$ cat src/rtl/serial_adder.sv
// Bit-serial adder: captures a, b and cin, adds one bit per clock LSB first, then holds the result until it is consumed.
// Define SERIAL_ADDER_OVF_EN to add the ovf output, which flags signed two's-complement overflow.
module serial_adder #(
    parameter int WIDTH = 8
) (
    input  logic             clk,
    input  logic             rst,
    input  logic             in_valid,
    output logic             in_ready,
    input  logic [WIDTH-1:0] a,
    input  logic [WIDTH-1:0] b,
    input  logic             cin,
    output logic             out_valid,
    input  logic             out_ready,
    output logic [WIDTH-1:0] sum,
`ifdef SERIAL_ADDER_OVF_EN
    output logic             cout,
    output logic             ovf
`else
    output logic             cout
`endif
);

    localparam int CNT_W = (WIDTH > 1) ? $clog2(WIDTH) : 1;
    localparam logic [CNT_W-1:0] LAST_BIT = CNT_W'(WIDTH - 1);

    typedef enum logic [1:0] {
        IDLE = 2'd0,
        RUN  = 2'd1,
        DONE = 2'd2
    } state_t;

    state_t           state_r;
    state_t           state_nxt_s;
    logic [WIDTH-1:0] a_sh_r;
    logic [WIDTH-1:0] b_sh_r;
    logic             carry_r;
    logic [CNT_W-1:0] cnt_r;
    logic             bit_s;
    logic             carry_nxt_s;
    logic             last_s;
    logic             accept_s;

    function automatic logic fa_sum(input logic x, input logic y, input logic c);
        return x ^ y ^ c;
    endfunction

    function automatic logic fa_carry(input logic x, input logic y, input logic c);
        return (x & y) | (c & (x | y));
    endfunction

    assign bit_s       = fa_sum(a_sh_r[0], b_sh_r[0], carry_r);
    assign carry_nxt_s = fa_carry(a_sh_r[0], b_sh_r[0], carry_r);
    assign last_s      = (cnt_r == LAST_BIT);
    assign accept_s    = in_valid && in_ready;

    // State register
    always_ff @(posedge clk) begin
        if (rst) begin
            state_r <= IDLE;
        end else begin
            state_r <= state_nxt_s;
        end
    end

    // Next-state logic
    always_comb begin
        state_nxt_s = state_r;
        case (state_r)
            IDLE: begin
                if (in_valid) begin
                    state_nxt_s = RUN;
                end else begin
                    state_nxt_s = IDLE;
                end
            end
            RUN: begin
                if (last_s) begin
                    state_nxt_s = DONE;
                end else begin
                    state_nxt_s = RUN;
                end
            end
            DONE: begin
                if (out_ready) begin
                    state_nxt_s = IDLE;
                end else begin
                    state_nxt_s = DONE;
                end
            end
            default: state_nxt_s = IDLE;
        endcase
    end

    // Handshake outputs decoded straight from the state flop
    always_comb begin
        in_ready  = 1'b0;
        out_valid = 1'b0;
        case (state_r)
            IDLE:    in_ready  = 1'b1;
            DONE:    out_valid = 1'b1;
            default: begin
                in_ready  = 1'b0;
                out_valid = 1'b0;
            end
        endcase
    end

    // Operand shifters, carry, bit counter and result registers
    always_ff @(posedge clk) begin
        if (rst) begin
            a_sh_r  <= '0;
            b_sh_r  <= '0;
            carry_r <= 1'b0;
            cnt_r   <= '0;
            sum     <= '0;
            cout    <= 1'b0;
        end else begin
            case (state_r)
                IDLE: begin
                    if (accept_s) begin
                        a_sh_r  <= a;
                        b_sh_r  <= b;
                        carry_r <= cin;
                        cnt_r   <= '0;
                    end
                end
                RUN: begin
                    sum     <= {bit_s, sum[WIDTH-1:1]};
                    a_sh_r  <= {1'b0, a_sh_r[WIDTH-1:1]};
                    b_sh_r  <= {1'b0, b_sh_r[WIDTH-1:1]};
                    carry_r <= carry_nxt_s;
                    // Counter parks at the last bit so it never wraps inside RUN
                    if (last_s) begin
                        cout <= carry_nxt_s;
                    end else begin
                        cnt_r <= cnt_r + CNT_W'(1);
                    end
                end
                default: begin
                    cnt_r <= cnt_r;
                end
            endcase
        end
    end

`ifdef SERIAL_ADDER_OVF_EN
    // Signed overflow: carry into the MSB differs from carry out of it
    always_ff @(posedge clk) begin
        if (rst) begin
            ovf <= 1'b0;
        end else if ((state_r == RUN) && last_s) begin
            ovf <= carry_r ^ carry_nxt_s;
        end else begin
            ovf <= ovf;
        end
    end
`endif

endmodule

$ cat config.mk
export PLATFORM = ihp-sg13g2
export DESIGN_NAME = serial_adder
export DESIGN_NICKNAME = d
export VERILOG_FILES = /design/src/rtl/serial_adder.sv
export SDC_FILE = /design/constraint.sdc
export NUM_CORES = 1
export LEC_CHECK = 0
export ABC_AREA = 1
export ABC_CLOCK_PERIOD_IN_PS = 900
export BUFFER_PORTS_ARGS = -buffer_cell sg13g2_buf_2
export CORE_ASPECT_RATIO = 0.6
export CORE_MARGIN = 20
export CORE_UTILIZATION = 35
export DETAILED_ROUTE_END_ITERATION = 10
export HOLD_SLACK_MARGIN = 0.08
export SLEW_MARGIN = 30
export SYNTH_ARGS = -nofsm -noshare
export SYNTH_HDL_FRONTEND = slang
export SYNTH_SLANG_ARGS = --single-unit
$ cat constraint.sdc
create_clock -name clk -period 0.9 [get_ports clk]
set_clock_uncertainty 0.1 [all_clocks]
set_input_delay 0.18 -clock clk [delete_from_list [all_inputs] [get_ports clk]]
set_output_delay 0.18 -clock clk [all_outputs]
set_load 0.005 [all_outputs]
==> impl_results.md <==
* Total Nets Final at 306
* Num Clock Sinks at 31
* Required @ worst endpoint at 620 ps
* Average wire per standard cell at 20.1 um
* Launching point of the worst reg2reg path: state_r[0]
* WL final at 5820 um
* GP Congestion at 0.503
* Startpoint Class: flip-flop
* Vias in the first global route at 1535
* Count of state elements after synthesis at 31
* Cts bufs inserted at 9
* Sequential share of the synthesized area at 0.544
* Netlist cell types at 20
* Total grt overflow at 0
* Synth warn at 1
* Final Slew Violations at 0
* Final setup vio count at 27
* R2r endpoint: b_sh_r[3]
* Largest net degree at the start of global routing at 9
* Total power at 3210 uW
* Share of cells above drive strength 1 at 0.269
* Max-cap violations at 0
* Fin crit share at 1.08
* Worst path arrival time at 690 ps
* TAP cells at 0
* Setup ws final at -74.7 ps
* Starting Density at 0.379
* CTS tree: done
* CP Max Fanout at 3
* DRC violations left at 0
* Rows at 17
* Vias per cell at 4.89
* Main flop type after synthesis: dfrbpq_1
* Fmax at 1.03 GHz
* Fin util at 0.557
* Hold Path Class: in -> reg
* DRT Pass-1 Iters at 4
* First-pass GRT wire length at 9050 um
* Worst-margin pin slew at 204 ps
* Hold path start: b[1]
* Clk pin slew, worst setup/hold paths at 40 ps
* Final Hold Viols at 0
* Post-synth top area cell: dfrbpq_1
* Pwr dens at 780 mW/mm^2
* Syn Area/Cell at 16.2 um^2
* R2R cell count at 5
* Total GRT Usage at 0.0481
* Slew margin rel. at 0.919
* PortBufs at 31
* Starting DRT DRC Count at 59
* Failing checks: setup timing
* Synthesized area at 0.00279 mm^2
* Metal4 wire length at 21 um
* Top-count cell post-synth: o21ai_1
* HPWL Detailed at 4150 um
* Skew-Pair Late Insertion Delay at 220 ps
* Worst Setup Path Type: reg -> out
* H-Tree Level Count at 3
* Leakage at 0.229 uW
* Longest Clk Path Bufs at 2
* RSZ-0062 raised after global routing: true
* CTS Root Cell: buf_4
* Via count at 1418
* Status: finished with violations
* Syn Inst Count at 172
* Yosys top cell area share at 0.544
* Die area at 0.0170 mm^2
* R2R Setup Slk at -70 ps
* Max-fanout violation count at 0
* Layout area overhead at 47.0%
* Min cycle time layout at 975 ps
* Metal2 WL at 3210 um
* Die Y at 109 um
* Critical Path End Type: output pin
* Die Wd at 155 um
* Core ar. at 0.00737 mm^2
* Hold EP: b_sh_r[1]
* Initial antenna violation count at 0
* Post-synth top cells: 41 x o21ai_1, 31 x dfrbpq_1, 29 x a21oi_1, 16 x nand2b_1
* Synth area leaders: dfrbpq_1 54%, o21ai_1 13%, a21oi_1 9.4%
* WL Metal3 at 2590 um
* WHS Path Cells at 3
* IO Pins at 32
* Post-DRT Antenna Nets at 0
* ANT cells at 0
* Peak VDD IR at 0.00765 V
[critical path: stages, from the launching register on]
cell and delay (ps):
dfrbpq_2 210, inv_4 40, buf_8 70, nor2_2 60, buf_2 90
[timing repair]
action                                  CTS  global route
hold endpoints to repair                  8             0
endpoints found under the setup margin   25            30
pin swaps                                 2             7
hold buffers                              8             0
gates resized for setup                  13            19
setup buffers                             3             5
[cell usage in the layout, fill, tap and decap left out, types with 9 or more instances in the layout]
cell / synthesis / final
o21ai_1: 41 / 41
nand2_1: 12 / 12
buf_4: 2 / 9
inv_1: 12 / 12
dfrbpq_1: 31 / 29
buf_8: 4 / 14
tiehi: 1 / 31
a21oi_1: 29 / 26
buf_1: 3 / 28
nand2b_1: 16 / 16
buf_2: 1 / 37
[final cells by class]
| class | instances | area, um^2 |
|---|---|---|
| Fill cell | 432 | 3260 |
| Tie cell | 31 | 225 |
| Multi-Input combinational cell | 115 | 1070 |
| Clock inverter | 1 | 5.44 |
| Clock buffer | 15 | 174 |
| Timing Repair Buffer | 82 | 1000 |
| Sequential cell | 31 | 1520 |
| Inverter | 15 | 107 |
[routing by layer]
layer	GRT usage	share of wire
Metal5	0	0
Metal4	0.000268	0.0036
Metal3	0.0792	0.44
Metal2	0.117	0.55
[power breakdown]
group	internal, uW	switching, uW
Combinational	221	187
Sequential	1980	40.7
Clock	443	336
Total	2640	563
[cells by family (layout without fill, tap and decap cells)]
| group | after synthesis | in the layout | share of synthesized area |
|---|---|---|---|
| and+or+nand+nor | 43 | 43 | 0.129 |
| buffers and inverters | 25 | 113 | 0.0877 |
| AOI/OAI and AO/OA | 70 | 70 | 0.227 |
| other | 1 | 31 | 0.00260 |
| xor gates and xnor gates | 2 | 2 | 0.0104 |
| DFF | 31 | 31 | 0.544 |
[state kept, by name, indices dropped and copies added (netlist names)]
register and flops:
a_sh_r 8, cnt_r 3, state_r 2, cout 1
sum 8, b_sh_r 8, carry_r 1
[how the worst max path moves through the flow]
stage,slack [ps],start,cells after the start,to
2_1_floorplan,-5,state_r[0],6,a_sh_r[0]
3_3_place_gp,-70,state_r[0],5,b_sh_r[5]
3_5_place_dp,-110,state_r[0],5,b_sh_r[5]
4_1_cts,-60,state_r[0],5,b_sh_r[3]
5_1_grt,-150,state_r[0],5,a_sh_r[2]
6_report,-70,state_r[1],4,out_valid
[per-stage QoR]
stage	setup TNS [ps]	area, um^2	worst slack [ps]	hold WS, ps	instances
after CTS	-945	3970	-63.8	80.7	286
after global routing	-2950	4110	-151	84.3	290
after detailed placement	-1160	3560	-111	189	259
after global placement	-893	3560	-72.9	187	259
after floorplan	-67.1	3010	-4.90	133	202
final	-1070	4110	-74.7	88.5	290
Note: power is estimated with default switching activity, not from simulation.
